==> src/rtl/shift_req_arbiter.sv <==
// shift_req_arbiter
//   Shares one combinational barrel shifter among NREQ requesters using
//   round-robin arbitration. A granted operation is registered onto sh_*,
//   the shifter result is captured one cycle later, and it is held on rsp_*
//   until the consumer takes it. Only one operation is in flight at a time:
//   IDLE (grant) -> EXEC (shifter settles) -> RESP (handshake) -> IDLE.
// Ports
//   clk, rst_n                 clock, async active-low reset
//   req_valid/req_ready        per-requester handshake (ready is one-hot, IDLE only)
//   req_data/req_amt/req_op    per-requester operand, amount, opcode (packed)
//   sh_a/sh_s/sh_opcode        registered operation toward the shifter
//   sh_y/sh_ovf                shifter result and overflow
//   rsp_valid/rsp_ready        result handshake
//   rsp_data/rsp_ovf/rsp_err   captured result, overflow, illegal-opcode flag
//   rsp_id                     index of the requester that issued the op
module shift_req_arbiter #(
  parameter int NREQ = 4,
  parameter int IDW  = 2
) (
  input  logic              clk,
  input  logic              rst_n,
  input  logic [NREQ-1:0]   req_valid,
  output logic [NREQ-1:0]   req_ready,
  input  logic [8*NREQ-1:0] req_data,
  input  logic [3*NREQ-1:0] req_amt,
  input  logic [3*NREQ-1:0] req_op,
  output logic [7:0]        sh_a,
  output logic [2:0]        sh_s,
  output logic [2:0]        sh_opcode,
  input  logic [7:0]        sh_y,
  input  logic              sh_ovf,
  output logic              rsp_valid,
  input  logic              rsp_ready,
  output logic [7:0]        rsp_data,
  output logic              rsp_ovf,
  output logic              rsp_err,
  output logic [IDW-1:0]    rsp_id
);

  typedef enum logic [1:0] {IDLE, EXEC, RESP} state_e;

  state_e           state_q, state_d;
  logic [IDW-1:0]   rr_ptr_q, id_q;
  logic [7:0]       sh_a_q;
  logic [2:0]       sh_s_q, sh_op_q;
  logic             rsp_valid_q, rsp_ovf_q, rsp_err_q;
  logic [7:0]       rsp_data_q;
  logic [IDW-1:0]   rsp_id_q;

  logic [NREQ-1:0][7:0] data_v;
  logic [NREQ-1:0][2:0] amt_v, op_v;
  assign data_v = req_data;
  assign amt_v  = req_amt;
  assign op_v   = req_op;

  // Round-robin search: lowest valid index at or above rr_ptr wins, otherwise
  // wrap to the lowest valid index overall. Descending loops leave the lowest hit.
  logic           hi_found, lo_found, gnt_found;
  logic [IDW-1:0] hi_idx, lo_idx, gnt_idx, ptr_nxt;

  always_comb begin
    hi_found = 1'b0;
    lo_found = 1'b0;
    hi_idx   = '0;
    lo_idx   = '0;
    for (int i = NREQ-1; i >= 0; i--) begin
      if (req_valid[i]) begin
        lo_found = 1'b1;
        lo_idx   = IDW'(i);
        if (i >= int'(rr_ptr_q)) begin
          hi_found = 1'b1;
          hi_idx   = IDW'(i);
        end
      end
    end
    gnt_found = lo_found;
    gnt_idx   = hi_found ? hi_idx : lo_idx;
    ptr_nxt   = (int'(gnt_idx) == NREQ-1) ? '0 : gnt_idx + 1'b1;
  end

  always_comb begin
    state_d   = state_q;
    req_ready = '0;
    case (state_q)
      IDLE: begin
        // Gated by rst_n so no requester sees an accept while reset is held.
        if (gnt_found && rst_n) begin
          req_ready[gnt_idx] = 1'b1;
          state_d            = EXEC;
        end
      end
      EXEC:    state_d = RESP;
      RESP:    if (rsp_ready) state_d = IDLE;
      default: state_d = IDLE;
    endcase
  end

  // Opcodes x11 have no shifter meaning; their result is suppressed.
  logic illegal_op;
  assign illegal_op = (sh_op_q[1:0] == 2'b11);

  always_ff @(posedge clk or negedge rst_n) begin
    if (!rst_n) begin
      state_q     <= IDLE;
      rr_ptr_q    <= '0;
      id_q        <= '0;
      sh_a_q      <= '0;
      sh_s_q      <= '0;
      sh_op_q     <= '0;
      rsp_valid_q <= 1'b0;
      rsp_data_q  <= '0;
      rsp_ovf_q   <= 1'b0;
      rsp_err_q   <= 1'b0;
      rsp_id_q    <= '0;
    end else begin
      state_q <= state_d;
      case (state_q)
        IDLE: if (gnt_found) begin
          sh_a_q   <= data_v[gnt_idx];
          sh_s_q   <= amt_v[gnt_idx];
          sh_op_q  <= op_v[gnt_idx];
          id_q     <= gnt_idx;
          rr_ptr_q <= ptr_nxt;
        end
        EXEC: begin
          rsp_valid_q <= 1'b1;
          rsp_data_q  <= illegal_op ? 8'h00 : sh_y;
          rsp_ovf_q   <= illegal_op ? 1'b0 : sh_ovf;
          rsp_err_q   <= illegal_op;
          rsp_id_q    <= id_q;
        end
        RESP: if (rsp_ready) rsp_valid_q <= 1'b0;
        default: ;
      endcase
    end
  end

  assign sh_a      = sh_a_q;
  assign sh_s      = sh_s_q;
  assign sh_opcode = sh_op_q;
  assign rsp_valid = rsp_valid_q;
  assign rsp_data  = rsp_data_q;
  assign rsp_ovf   = rsp_ovf_q;
  assign rsp_err   = rsp_err_q;
  assign rsp_id    = rsp_id_q;

endmodule
==> config.mk <==
export PLATFORM = asap7
export DESIGN_NAME = shift_req_arbiter
export DESIGN_NICKNAME = d
export VERILOG_FILES = /design/src/rtl/shift_req_arbiter.sv
export SDC_FILE = /design/constraint.sdc
export NUM_CORES = 1
export LEC_CHECK = 0
export BUFFER_PORTS_ARGS = -buffer_cell BUFx2_ASAP7_75t_R
export CAP_MARGIN = 5
export CORE_MARGIN = 0.5
export CORE_UTILIZATION = 49
export CORNER = BC
export DETAILED_ROUTE_END_ITERATION = 8
export PLACE_DENSITY = 0.89
export SLEW_MARGIN = 20
export SYNTH_ARGS = -nofsm -noshare
export SYNTH_HDL_FRONTEND = slang
export SYNTH_SLANG_ARGS = --single-unit
export TNS_END_PERCENT = 20
==> constraint.sdc <==
# times in ps, capacitances in fF
create_clock -name clk -period 230 [get_ports clk]
set_clock_uncertainty 20 [all_clocks]
set_input_delay 46 -clock clk [delete_from_list [all_inputs] [get_ports clk]]
set_output_delay 46 -clock clk [all_outputs]
set_load 0.5 [all_outputs]
### After elaboration in Yosys (flattened, before gate mapping)

Index checks and enable logic that the tools add are counted.

| word-level totals | value |
|---|---|
| output and inout port bits | 31 |
| bits of input ports | 72 |
| latch bits | 0 |
| bits in writable memories | 0 |
| logic and storage cells | 69 |
| ROM bits | 0 |
| bits in registers | 33 |
| memories kept | 0 |

| operators by class | value |
|---|---|
| eq/ne operators | 6 |
| divide/modulo/power cells | 0 |
| reductions and logical operators | 7 |
| $lt $le $gt $ge | 5 |
| shift-type cells | 0 |
| bitwise gates (word level) | 0 |
| muxes and demuxes | 39 |
| multipliers | 0 |
| add/sub/neg operators | 1 |

Operators by type and width:

| kind | number |
|---|---|
| $mux 2 | 14 |
| $bmux 8 s2 | 1 |
| $mux 8 | 2 |
| $mux 1 | 13 |
| $bmux 3 s2 | 2 |
| $mux 4 | 2 |
| $mux 3 | 2 |
| $pmux 2 s3 | 1 |
| $reduce_and 2->1 | 3 |
| $eq 2x1->1 const B | 2 |
| $eq 2x2->1 const B | 2 |
| $ge 1x2->1 const A | 2 |
| $ne 2x2->1 const B | 2 |
| $lt 2x3->1 const B | 1 |
| $add 2x1->2 const B | 1 |
| $demux 1 s2 | 1 |
| $ge 2x1->1 const B | 1 |
| $ge 2x2->1 const A | 1 |
| $logic_and 1x1->1 | 2 |
| $logic_not 2->1 | 1 |
| $pmux 1 s2 | 1 |
| $reduce_bool 2->1 | 1 |

### Longest topological paths before layout

Gate-level depths: netlist of run 1.

| depth | value |
|---|---|
| depth in word-level cells | 14 |
| depth in mapped cells | 7 |
| mapped depth without buffers | 5 |

### Worst setup path after synthesis of run 1

OpenSTA, ideal clock, no wires.

| timing path | value |
|---|---|
| kind | register to output |
| from | reg rr_ptr_q[0] |
| to | out req_ready[0] |
| required time | 164.0 ps |
| data arrival time | 149.6 ps |
| cell stages (with the launch flop) | 6 |
| path buffers | 2 |
| path slack | 14.4 ps |
| cells stage by stage | DFFASRHQNx1 > AO21x1 > BUFx2 > OAI21x1 > BUFx4f > AND3x1 |

| between the ends | value |
|---|---|
| word-level cells in the longest chain between the ends | 14 |

Ends and longest elaborated chain:

| what | line | text |
|---|---|---|
| start: declaration | 43 | `logic [IDW-1:0] rr_ptr_q, id_q;` |
| start signal: assignment | 123 | `rr_ptr_q <= ptr_nxt;` |
| $ge 2x2->1 | 70 | `if (i >= int'(rr_ptr_q)) begin` |
| $mux 2 or $mux 1 (tied branches) | 70 |  |
| $mux 2 or $mux 1 (tied branches) | 67 | `if (req_valid[i]) begin` |
| $mux 2 or $mux 1 (tied branches) | 70 |  |
| $mux 2 or $mux 1 (tied branches) | 67 |  |
| $mux 2 or $mux 1 (tied branches) | 70 |  |
| $mux 2 or $mux 1 (tied branches) | 67 |  |
| $mux 2 (*) | 77 | `gnt_idx = hi_found ? hi_idx : lo_idx;` |
| $lt 2x3->1 (not written as such) or $ge 2x1->1 (tied branches) | 88 | `req_ready[gnt_idx] = 1'b1;` |
| $logic_and 1x1->1 (not written as such) | 88 |  |
| $mux 1 (not written as such) | 88 |  |
| $demux 1 s2 (*) | 88 |  |
| $mux 4 (*) | 87 | `if (gnt_found && rst_n) begin` |
| $mux 4 (*) | 84 | `case (state_q)` |
| end: declaration | 23 | `output logic [NREQ-1:0] req_ready,` |

Mark *: on every way between the ends. The rest lies on a longest branch, timed or not.

### Final worst setup path of run 1

| timing path | value |
|---|---|
| from | reg rr_ptr_q[1] |
| to | out req_ready[0] |

Same word-level chain as after synthesis.

==> results of run 1 <==
-- state kept, by name, summed over array words and instances, names as in the netlist, 2 cells and up --
register   count
sh_opcode      3
id_q           2
rr_ptr_q       2
rsp_data       8
sh_a           8
rsp_id         2
sh_s           3
state_q        2
-- Yosys cell counts (2+ instances only) --
library cell,instances
AND2x2_ASAP7_75t_R,3
AND3x1_ASAP7_75t_R,6
AO21x1_ASAP7_75t_R,33
AO221x2_ASAP7_75t_R,14
AO22x1_ASAP7_75t_R,9
AOI21x1_ASAP7_75t_R,2
BUFx2_ASAP7_75t_R,10
BUFx3_ASAP7_75t_R,3
BUFx6f_ASAP7_75t_R,4
DFFASRHQNx1_ASAP7_75t_R,33
INVx1_ASAP7_75t_R,34
NAND2x1_ASAP7_75t_R,6
NOR2x1_ASAP7_75t_R,16
OA211x2_ASAP7_75t_R,29
OA21x2_ASAP7_75t_R,6
OAI21x1_ASAP7_75t_R,2
OR3x1_ASAP7_75t_R,2
-- timing repair --
| action | 4_1_cts | 5_1_grt |
|---|---|---|
| endpoints found under the setup margin | 4 | 4 |
| setup buffers | 1 | 0 |
| pin swaps | 4 | 0 |
| gates cloned | 0 | 0 |
| gates resized for setup | 3 | 0 |
| hold endpoints to repair | 9 | 0 |
| hold buffers | 9 | 0 |
-- critical path, cell delays in order, from the launching register on --
cell and delay [ps]:
DFFASRHQNx1_ASAP7_75t_R 58, AND2x2_ASAP7_75t_R 22, AO21x1_ASAP7_75t_R 18, AO221x1_ASAP7_75t_R 27, AND3x1_ASAP7_75t_R 15, BUFx3_ASAP7_75t_R 13
-- layer usage --
layer	routed length (µm)	track usage
M2	216	0.2399
M3	281	0.1843
M4	100	0.04592
M5	28	0.03844
M6	0	0
M7	0	0
-- final cells by class --
type	instances	area share
multi-input combinational	133	0.3490
sequential	33	0.3028
timing repair buffer	120	0.2212
tap	56	0.03952
inverter	35	0.03776
tie	33	0.03493
clock buffer	7	0.01482
-- per-stage QoR --
stage,total power [µW],instance area [µm²],util,setup TNS [ps],hold slack [ps]
after CTS,1287,41.32,0.7029,-93.56,2.374
final,1284,41.32,0.7029,-98.20,3.191
after global routing,1333,41.32,0.7029,-122.7,2.044
after detailed placement,1163,39.92,0.6791,0,19.66
after global placement,1152,39.92,0.6791,0,19.34
after floorplan,1007,31.61,-,0,9.097
-- power by group through the flow --
stage	clock network (µW)	registers [µW]	logic, µW
final	119	438	726
after floorplan	0	435	572
after detailed placement	0	443	719
after global placement	0	442	710
after global routing	128	444	761
after CTS	121	438	728
-- logic make-up (layout without fill, tap and decap cells) --
kind of cell / after synthesis / after routing / synth area share
buffers and inverters: 53 / 162 / 0.1071
DFF: 33 / 33 / 0.4141
xor gates and xnor gates: 1 / 1 / 0.005309
and+or+nand+nor: 35 / 35 / 0.1038
other: 1 / 33 / 0.001448
AOI/OAI and AO/OA: 97 / 97 / 0.3682
-- how the worst max path moves through the flow --
stage,end,start,cells after the start
6_report,req_ready[0],rr_ptr_q[1],5
3_5_place_dp,sh_a[1],req_valid[0],6
2_1_floorplan,req_ready[0],rr_ptr_q[0],5
4_1_cts,req_ready[0],rr_ptr_q[1],5
5_1_grt,req_ready[0],rr_ptr_q[1],5
3_3_place_gp,sh_s[2],req_valid[0],6
==> results, run 1 <==
- Entering global routing, the biggest net connects 34 pins.
- For this configuration, the core starts out at a cell density of 0.5139.
- After the flow finishes, the layout carries non-filler instances totaling 417.
- Fill cells in the final layout number 316.
- The most area-hungry cell type in the Yosys netlist is DFFASRHQNx1_ASAP7_75t_R.
- Summing all flip-flop and latch instances after layout gives 12.51 µm².
- For the worst-skew pair, the clock arrives at the later sink with an insertion delay of 36 ps.
- Summed over all nets, the half-perimeter wirelength after detailed placement is 496.5 µm.
- The worst hold path endpoint is state_q[1].
- The total routing resource utilization after global routing is 0.1028.
- In the final layout, the share of cells above drive strength 1 is 0.5069.
- The kind of capture point of the worst setup path is an output port.
- The number of cells on the worst reg-to-reg path is 6.
- For this run, asynchronously set or reset flops after synthesis account for 1.000.
- The post-synthesis instance area is 30.21 µm².
- The number of detailed-route iterations in the first pass is 3.
- The sequential-to-total area share from yosys stat is 0.4141.
- The total of buffers placed on input and output ports is 102.
- The area of the multi-input gates is 14.42 µm².
- After floorplanning, the core was divided into 28 placement rows.
- The count of nets left with antenna violations once routing finished came out at 0.
- The number of global-route vias before repair is 2401.
- Of the post-synthesis cell area, the dominant cell type holds 0.4141.
- The average size of a mapped cell is 0.1373 µm².
- The vertical die dimension is 8.851 µm.
- The required time of the critical path is 164 ps.
- The count of antenna diodes in the layout is 0.
- The number of distinct standard cells referenced by the synthesized netlist is 25.
- The max-capacitance violation count is 0.
- Ranked by total cell area, the synthesized netlist is headed by DFFASRHQNx1_ASAP7_75t_R, OA211x2_ASAP7_75t_R, AO21x1_ASAP7_75t_R.
- The worst path setup slack after routing is -27.69 ps.
- The number of synthesized register bits is 33.
- The most used flip-flop cell after synthesis is DFFASRHQNx1_ASAP7_75t_R.
- The internal portion of total power is 823.5 µW.
- 103 I/O pins were placed.
- Summed over all nets, the switching power comes to 460.0 µW.
- The slew at the pin closest to its max-slew limit is 74.80 ps.
- The tree is rooted in a BUFx2_ASAP7_75t_R.
- The worst setup path is of the reg -> out kind.
- The final number of setup-violating endpoints is 4.
- The detail-routed net length per standard cell is 1.504 µm.
- The routed layout has 2594 vias.
- The run finished, with violations left.
- The setup slack at placement is 12.12 ps.
- At the end of routability-driven placement, the weighted congestion stood at 0.5573.
- IR analysis of the VDD net gives a maximum drop of 7080 µV.
- TritonCTS built the clock tree.
- The final period utilization is 1.120.
- For the finished layout, the period the worst path requires is 257.7 ps.
- In this run the critical register-to-register path is launched from rr_ptr_q[1].
- In the layout the commonest cells are BUFx2_ASAP7_75t_R, INVx1_ASAP7_75t_R, AO21x1_ASAP7_75t_R, DFFASRHQNx1_ASAP7_75t_R, TIEHIx1_ASAP7_75t_R.
- The aggregate routed wire length is 627 µm.
- The detailed router finished its first iteration with 76 violations.
- The region available for standard cell placement spans 58.79 µm².
- The number of placed instances, taps included, is 400.
- The first global-routing pass estimated 1042 µm of wire.
- The share of total power dissipated in the clock network is 0.093.
- The count of nets after finishing is 433.
- The area of the die is 78.34 µm².
- The final number of hold-violating endpoints is 0.
- The count of unresolved DRC violations after routing is 0.
- For this run, the number of Yosys warnings is 1.
- The highest attainable clock frequency is 3881 MHz.
- Dividing the detail-routed via count by the number of cells gives 6.221.
- The worst flop-to-flop path endpoint is sh_s[1].
- The leakage power of the design is 0.01860 µW.
- The overall die width is 8.851 µm.
- After clock tree synthesis, the clock-pin slew on the worst setup and hold paths is 21 ps.
- The post-synthesis instance total is 220.
- Data on the critical path arrives at its endpoint at 192 ps.
- Setup repair after global routing could not meet its margin everywhere.
- The final count of pins violating max slew is 0.
- The cell depth of the worst hold path is 3.
- For flop-to-flop paths, the worst setup slack is 5 ps.
- The clock buffer count from CTS is 5.
- The level count of the clock H-tree is 2.
- The worst setup path is launched from a flop.
- The worst hold path class is in -> reg.
- Headroom to the max-slew limit came out at 0.7663.
- The worst min-delay path startpoint is rsp_ready.
- Leaving out fill and tap cells, the most frequent cell in the layout is BUFx2_ASAP7_75t_R.
- The final reports fail on setup timing.
- The total grt overflow is 0.
- The maximum number of buffers from clock root to sink is 2.
- For this design, the sink count on the clock tree is 33.
- The switching share of power is 0.3584.
- The sequential power share is 0.342.
- The layout overhead on the synthesized area is 36.77%.
- Of the total power, combinational logic draws 0.565.
- The worst-path maximum fanout is 5.
- The total power per unit cell area is 31060 nW/µm².
No activity file was read; power rests on OpenSTA's default activity.
==> inputs of run 2 (changes only) <==
- BUFFER_PORTS_ARGS: -buffer_cell BUFx2_ASAP7_75t_R -> unset
- CORE_UTILIZATION: 49 -> 50
- DONT_BUFFER_PORTS: unset -> 1
- PLACE_DENSITY: 0.89 -> 0.75
==> run 2 against run 1 <==
Effect of this change:
- the flow finishes with violations (hold timing, setup timing)
- critical path depth is 1 lower
- combinational power down 5.9%
- non-clock buffer count down 81
- power fell by 2.9%
- largest cell class unchanged
- maximum frequency is 9.5% higher
- via count is 12% lower
- sequential cell count unchanged
- die area shrank 1.8%
- clock power is 9% higher
- final area shrank 14%
==> results, run 2 (synthesized netlist as in run 1, its figures left out) <==
- The worst register-to-register path ends at sh_s[2].
- The first-pass GRT wire length is 1010 µm.
- Before antenna repair, the detailed router went through 3 iterations.
- The highest attainable clock frequency is 4249 MHz.
- The count of antenna diodes in the layout is 0.
- The flop-to-flop setup slack is 6 ps.
- The floorplan step defined a die boundary enclosing 76.95 µm².
- The clock passes through at most 2 buffers.
- The overall die width is 8.772 µm.
- The latest clock arrival within the worst-skew pair is 37 ps.
- The final-layout worst hold slack is -0.04402 ps.
- The total routing resource utilization after global routing is 0.1036.
- The CTS tree is done.
- The worst register-to-register path begins at rr_ptr_q[1].
- Leaving out fill and tap cells, the most frequent cell in the layout is INVx1_ASAP7_75t_R.
- The worst-path maximum fanout is 4.
- The placeable core region is 58.38 µm².
- The required time of the critical path is 164 ps.
- The total power per unit cell area is 35090 nW/µm².
- The startpoint of the most critical setup path is rr_ptr_q[1].
- The worst pin sits at a relative slew slack of 0.6616.
- STA classifies the critical path startpoint as a flop.
- The worst hold path belongs to the class in -> async.
- The largest single stage delay on the critical path is 52 ps.
- The cell type of the slowest stage on the worst timing path is DFFASRHQNx1_ASAP7_75t_R.
- The initial utilization of the core area, before any placement, comes to 0.5175.
- The clock buffer count from CTS is 5.
- Setup violations remaining at the end of the flow were counted as 4.
- For the pin with the worst max-slew slack, the measured transition is 108.3 ps.
- The critical path is of the reg -> out type.
- The ratio of routed vias to standard cells is 6.742.
- The maximum number of pins on one net before global-route repair is 35.
- Pin placement for this block handled 103 I/O pins.
- Input and output buffers added on the ports amount to 0.
- Leaving out fill and tap cells, the most frequent cells in the layout are INVx1_ASAP7_75t_R, DFFASRHQNx1_ASAP7_75t_R, TIEHIx1_ASAP7_75t_R.
- The count of antenna-violating nets left after detailed routing is 0.
- Dividing the final minimum period by the clock period gives 1.023.
- The run finished, with violations left.
- The count of nets after finishing is 352.
- After layout, the worst setup slack is -5.329 ps.
- The setup TNS is -18.88 ps.
- For this run, design rule violations remaining after detail routing come to 0.
- The aggregate routed wire length is 619 µm.
- Global routing finished with a remaining overflow of 0.
- The share of layout cells above drive strength 1 is 0.3665.
- The half-perimeter wire length of the detailed placement result is 464.6 µm.
- The placer's final routability congestion estimate is 0.5679.
- The final count of pins violating max slew is 0.
- The detail-routed net length per standard cell is 1.837 µm.
- Setup repair after global routing could not meet its margin everywhere.
- After the first detailed-routing iteration, the DRC count stood at 58.
- Counting cells, the worst reg-to-reg path comes to 7.
- The level count of the clock H-tree is 2.
- The number of clock sinks seen by CTS is 33.
- In this run the number of cells on the critical path is 4.
- The time the final worst path needs with I/O delays and setup is 235.3 ps.
- The final number of hold-violating endpoints is 2.
- The die is 8.772 µm tall.
- Grouping stages by cell kind, the critical path spends the most delay in flip-flops.
- The worst-case vdd ir drop is 6593 µV.
- The checks that failed: hold timing, setup timing.
- STA puts the critical path data arrival time at 169 ps.
- The number of placement rows is 28.
- STA classifies the critical path endpoint as an output port.
- The area growth from synthesis to layout is 17.52%.
- The clock transition at the registers of the reported paths is 23 ps.
- Traced cell by cell, the critical path runs through BUFx3 > OA211x2 > OAI21x1 > AND3x1.
- In this run the static leakage power is 0.01518 µW.
- The total via count after detailed routing is 2272.
- Across the run, the number of max-cap violations was 0.
- The buffer cell driving the clock tree root is BUFx2_ASAP7_75t_R.
- The number of global-route vias before repair is 2177.
- The number of buffers and inverters on the critical path is 1.
run 2: final cells by class:
type / instances / area [µm²]
Sequential cell: 33 / 12.51
Tie cell: 33 / 1.443
Tap cell: 56 / 1.633
Multi-Input combinational cell: 133 / 14.43
Clock buffer: 7 / 0.6124
Fill cell: 317 / 22.88
Inverter: 35 / 1.545
Timing Repair Buffer: 39 / 3.251
Clock inverter: 1 / 0.07290
run 2: per-layer routing:
layer	wire [µm]	track usage	vias up
M1	-	-	869
M4	94	0.04997	51
M7	0	0	-
M5	44	0.04660	0
M6	0	0	0
M3	264	0.1880	194
M2	216	0.2292	1158
run 2: through the flow:
step / area, µm² / util / worst slack (ps) / std cells / total power [µW]
floorplan: 31.61 / - / 14.35 / 252 / 1007
global route: 35.50 / 0.6081 / -11.59 / 337 / 1294
CTS: 35.47 / 0.6076 / -4.532 / 337 / 1246
detailed placement: 32.57 / 0.5579 / 23.77 / 301 / 1045
global placement: 32.57 / 0.5579 / 24.96 / 301 / 1041
finish: 35.50 / 0.6081 / -5.329 / 337 / 1246
run 2: what timing repair did:
action,in CTS,in global routing
hold buffers,21,0
setup buffers,7,0
pin swaps,7,1
endpoints found under the setup margin,4,5
gates resized for setup,3,1
endpoints found under the hold margin,44,0
run 2: how the worst max path moves through the flow:
stage | to | slack (ps)
final | req_ready[0] | -5
after global routing | req_ready[0] | -12
after CTS | req_ready[0] | -5
after detailed placement | sh_s[2] | 24
after global placement | sh_a[0] | 25
after floorplan | req_ready[0] | 14
run 2: power by group:
part / total, µW / switching [µW] / leakage [µW] / internal, µW
combinational: 683 / 317 / 0.0109 / 365
sequential: 434 / 67.3 / 0.00379 / 366
clock: 130 / 73.1 / 0.000462 / 56.6
total: 1250 / 458 / 0.0152 / 788
==> inputs of run 3 (changes only) <==
- CAP_MARGIN: 5 -> unset
- CELL_PAD_IN_SITES_DETAIL_PLACEMENT: unset -> 0
- CELL_PAD_IN_SITES_GLOBAL_PLACEMENT: unset -> 1
- CORE_UTILIZATION: 50 -> 47
- PLACE_DENSITY: 0.75 -> 0.87
==> run 3 against run 2 <==
Effect of this change:
- the flow finishes with violations (setup timing)
- global-route usage is 0.29 points lower
- clock power is 28% higher
- non-clock buffer count is 3 lower
- critical path depth stayed put
- final cell count is 0.30% lower
- maximum frequency is 0.78% higher
- clock-buffer cell count is 1 higher
- critical path type unchanged
- critical endpoint is now req_ready[3]
==> results, run 3 (synthesized netlist as in run 1, its figures left out) <==
- The area growth from synthesis to layout is 17.47%.
- The latest clock arrival within the worst-skew pair is 37 ps.
- For this run the aggregate overflow at the end of global routing stands at 0.
- The internal portion of total power is 818.9 µW.
- Grouping stages by cell kind, the critical path spends the most delay in flip-flops.
- STA classifies the critical path startpoint as a flop.
- Before antenna repair, the detailed router went through 3 iterations.
- On the final layout, the worst hold slack is 3.257 ps.
- The combined buffer and inverter count along the critical path is 1.
- In this run the remaining antenna-violating nets after routing total 0.
- Measured on the finished design, the core utilization comes to 0.5710.
- The placer's final routability congestion estimate is 0.5416.
- The cell type of the slowest stage on the worst timing path is DFFASRHQNx1_ASAP7_75t_R.
- The switching power total is 456.7 µW.
- The worst setup path is captured at an output port.
- The number of global-route vias before repair is 2212.
- The number of cells in the design after placement is 302.
- Setup slack on the critical path of the routed design comes to -3.508 ps.
- The final reports fail on setup timing.
- The worst hold path class is in -> async.
- Setup violations remaining at the end of the flow were counted as 4.
- The leakage power of the design is 0.01519 µW.
- The total via count after detailed routing is 2377.
- The CTS tree is done.
- The tool flagged a number of max-cap violations equal to 0.
- The most common library cell in the layout ignoring fill and taps is INVx1_ASAP7_75t_R.
- The critical path is of the reg -> out type.
- The floorplan step defined a core boundary enclosing 62.15 µm².
- The level count of the clock H-tree is 2.
- For this design, the sink count on the clock tree is 33.
- The total I/O pin count is 103.
- The share of layout cells above drive strength 1 is 0.3597.
- The clock transition at the registers of the reported paths is 23 ps.
- The floorplan has 29 rows.
- Setup repair after global routing could not meet its margin everywhere.
- The routed design could run at a clock period as short as 233.5 ps.
- For the worst setup path, the data required time is 164 ps.
- The share of total power dissipated in the clock network is 0.130.
- For the pin with the worst max-slew slack, the measured transition is 111.8 ps.
- The sequential power share is 0.339.
- The worst-case vdd ir drop is 7195 µV.
- The first-pass GRT wire length is 1016 µm.
- For this run, the post-layout net count is 349.
- The first routing iteration left 45 violations.
- Entering global routing, the biggest net connects 35 pins.
- The total of buffers placed on input and output ports is 0.
- In this run the worst path has a maximum fanout of 4.
- The maximum number of buffers from clock root to sink is 2.
- The buffer cell driving the clock tree root is BUFx2_ASAP7_75t_R.
- The fraction of power consumed by combinational cells is 0.531.
- In the global route stage, overall resource usage came out at 0.1007.
- The count of unresolved DRC violations after routing is 0.
- The wire-length estimate of the detail-placed layout is 478 µm.
- After detailed routing, the average wire length per cell comes to 1.943 µm.
- The floorplan step defined a die boundary enclosing 81.31 µm².
- At the worst endpoint, the arrival time is 168 ps.
- The highest attainable clock frequency is 4283 MHz.
- The final count of pins violating max slew is 0.
- The clock buffer count from CTS is 5.
- The final number of hold-violating endpoints is 0.
- The initial utilization of the core area, before any placement, comes to 0.4860.
- In the routed layout, each cell is associated on average with a via count of 7.074.
- Of the total power, the share spent switching nets is 0.3580.
- Excluding fillers, the count of instances in the completed layout stands at 336.
- The vertical die dimension is 9.017 µm.
- The flow ran to the end, but the final reports show violations.
- Headroom to the max-slew limit came out at 0.6505.
- The count of antenna diodes in the layout is 0.
- The maximum single-stage delay on the critical path is 48 ps.
- The critical path goes through BUFx3 > OA211x2 > OA21x2 > AND3x1.
- In this run the power density over the cells is 35950 nW/µm².
- The aggregate routed wire length is 653 µm.
- The library cells used most frequently in the layout, excluding fill and tap cells, are INVx1_ASAP7_75t_R, DFFASRHQNx1_ASAP7_75t_R, TIEHIx1_ASAP7_75t_R.
- Of the available clock period, the critical path in the final layout requires 1.015.
- The overall die width is 9.017 µm.
-- run 3: changes by cell type in the layout (fill, tap and decap cells not counted) --
cell                delta
BUFx3_ASAP7_75t_R      -2
BUFx4f_ASAP7_75t_R     -1
BUFx8_ASAP7_75t_R      -1
BUFx12_ASAP7_75t_R     +2
INVx3_ASAP7_75t_R      -1
-- run 3: cell type report --
class | count | area, µm²
Inverter | 35 | 1.545
Timing Repair Buffer | 36 | 2.960
Tie cell | 33 | 1.443
Sequential cell | 33 | 12.51
Fill cell | 373 | 26.67
Clock buffer | 8 | 0.9040
Multi-Input combinational cell | 133 | 14.43
Tap cell | 58 | 1.691
-- run 3: routing by layer --
layer | vias to the layer above | global-route usage | routed length, µm
M1 | 863 | - | -
M2 | 1245 | 0.2180 | 231
M3 | 216 | 0.1868 | 277
M4 | 53 | 0.05486 | 100
M5 | 0 | 0.03865 | 44
M6 | 0 | 0 | 0
M7 | - | 0 | 0
-- run 3: timing repair --
| item | CTS | global route |
|---|---|---|
| hold buffers | 21 | 0 |
| hold endpoints to repair | 44 | 0 |
| gates resized for setup | 2 | 0 |
| setup buffers | 5 | 0 |
| pin swaps | 5 | 1 |
| endpoints found under the setup margin | 4 | 4 |
-- run 3: path summary, 6_finish.rpt --
path | start | endpoint | slack (ps) | cells past startpoint
worst min register to register | rsp_err | rsp_err | 20 | 1
max in group asynchronous | rst_n | sh_s[0] | 160 | 1
worst max-delay path | rr_ptr_q[1] | req_ready[3] | -4 | 4
worst min-delay path | rst_n | rr_ptr_q[1] | 3 | 1
min in group clk | req_op[2] | sh_opcode[2] | 5 | 2
worst max register to register | rr_ptr_q[1] | sh_opcode[0] | 7 | 7
-- run 3: per-stage QoR --
stage | area, µm² | setup WS [ps] | TNS, ps | total power (µW)
3_3_place_gp | 32.54 | 21.60 | 0 | 1042
5_1_grt | 35.49 | -8.733 | -32.34 | 1322
2_1_floorplan | 31.61 | 14.35 | 0 | 1007
6_report | 35.49 | -3.508 | -9.822 | 1276
4_1_cts | 35.49 | -3.395 | -10.46 | 1278
3_5_place_dp | 32.54 | 21.58 | 0 | 1045
-- run 3: power groups by stage --
stage          Combinational (µW)  Sequential, µW  Clock [µW]
5_1_grt                       710             438         173
6_report                      677             432         166
3_5_place_dp                  602             444           0
4_1_cts                       678             432         168
3_3_place_gp                  599             443           0
2_1_floorplan                 572             435           0
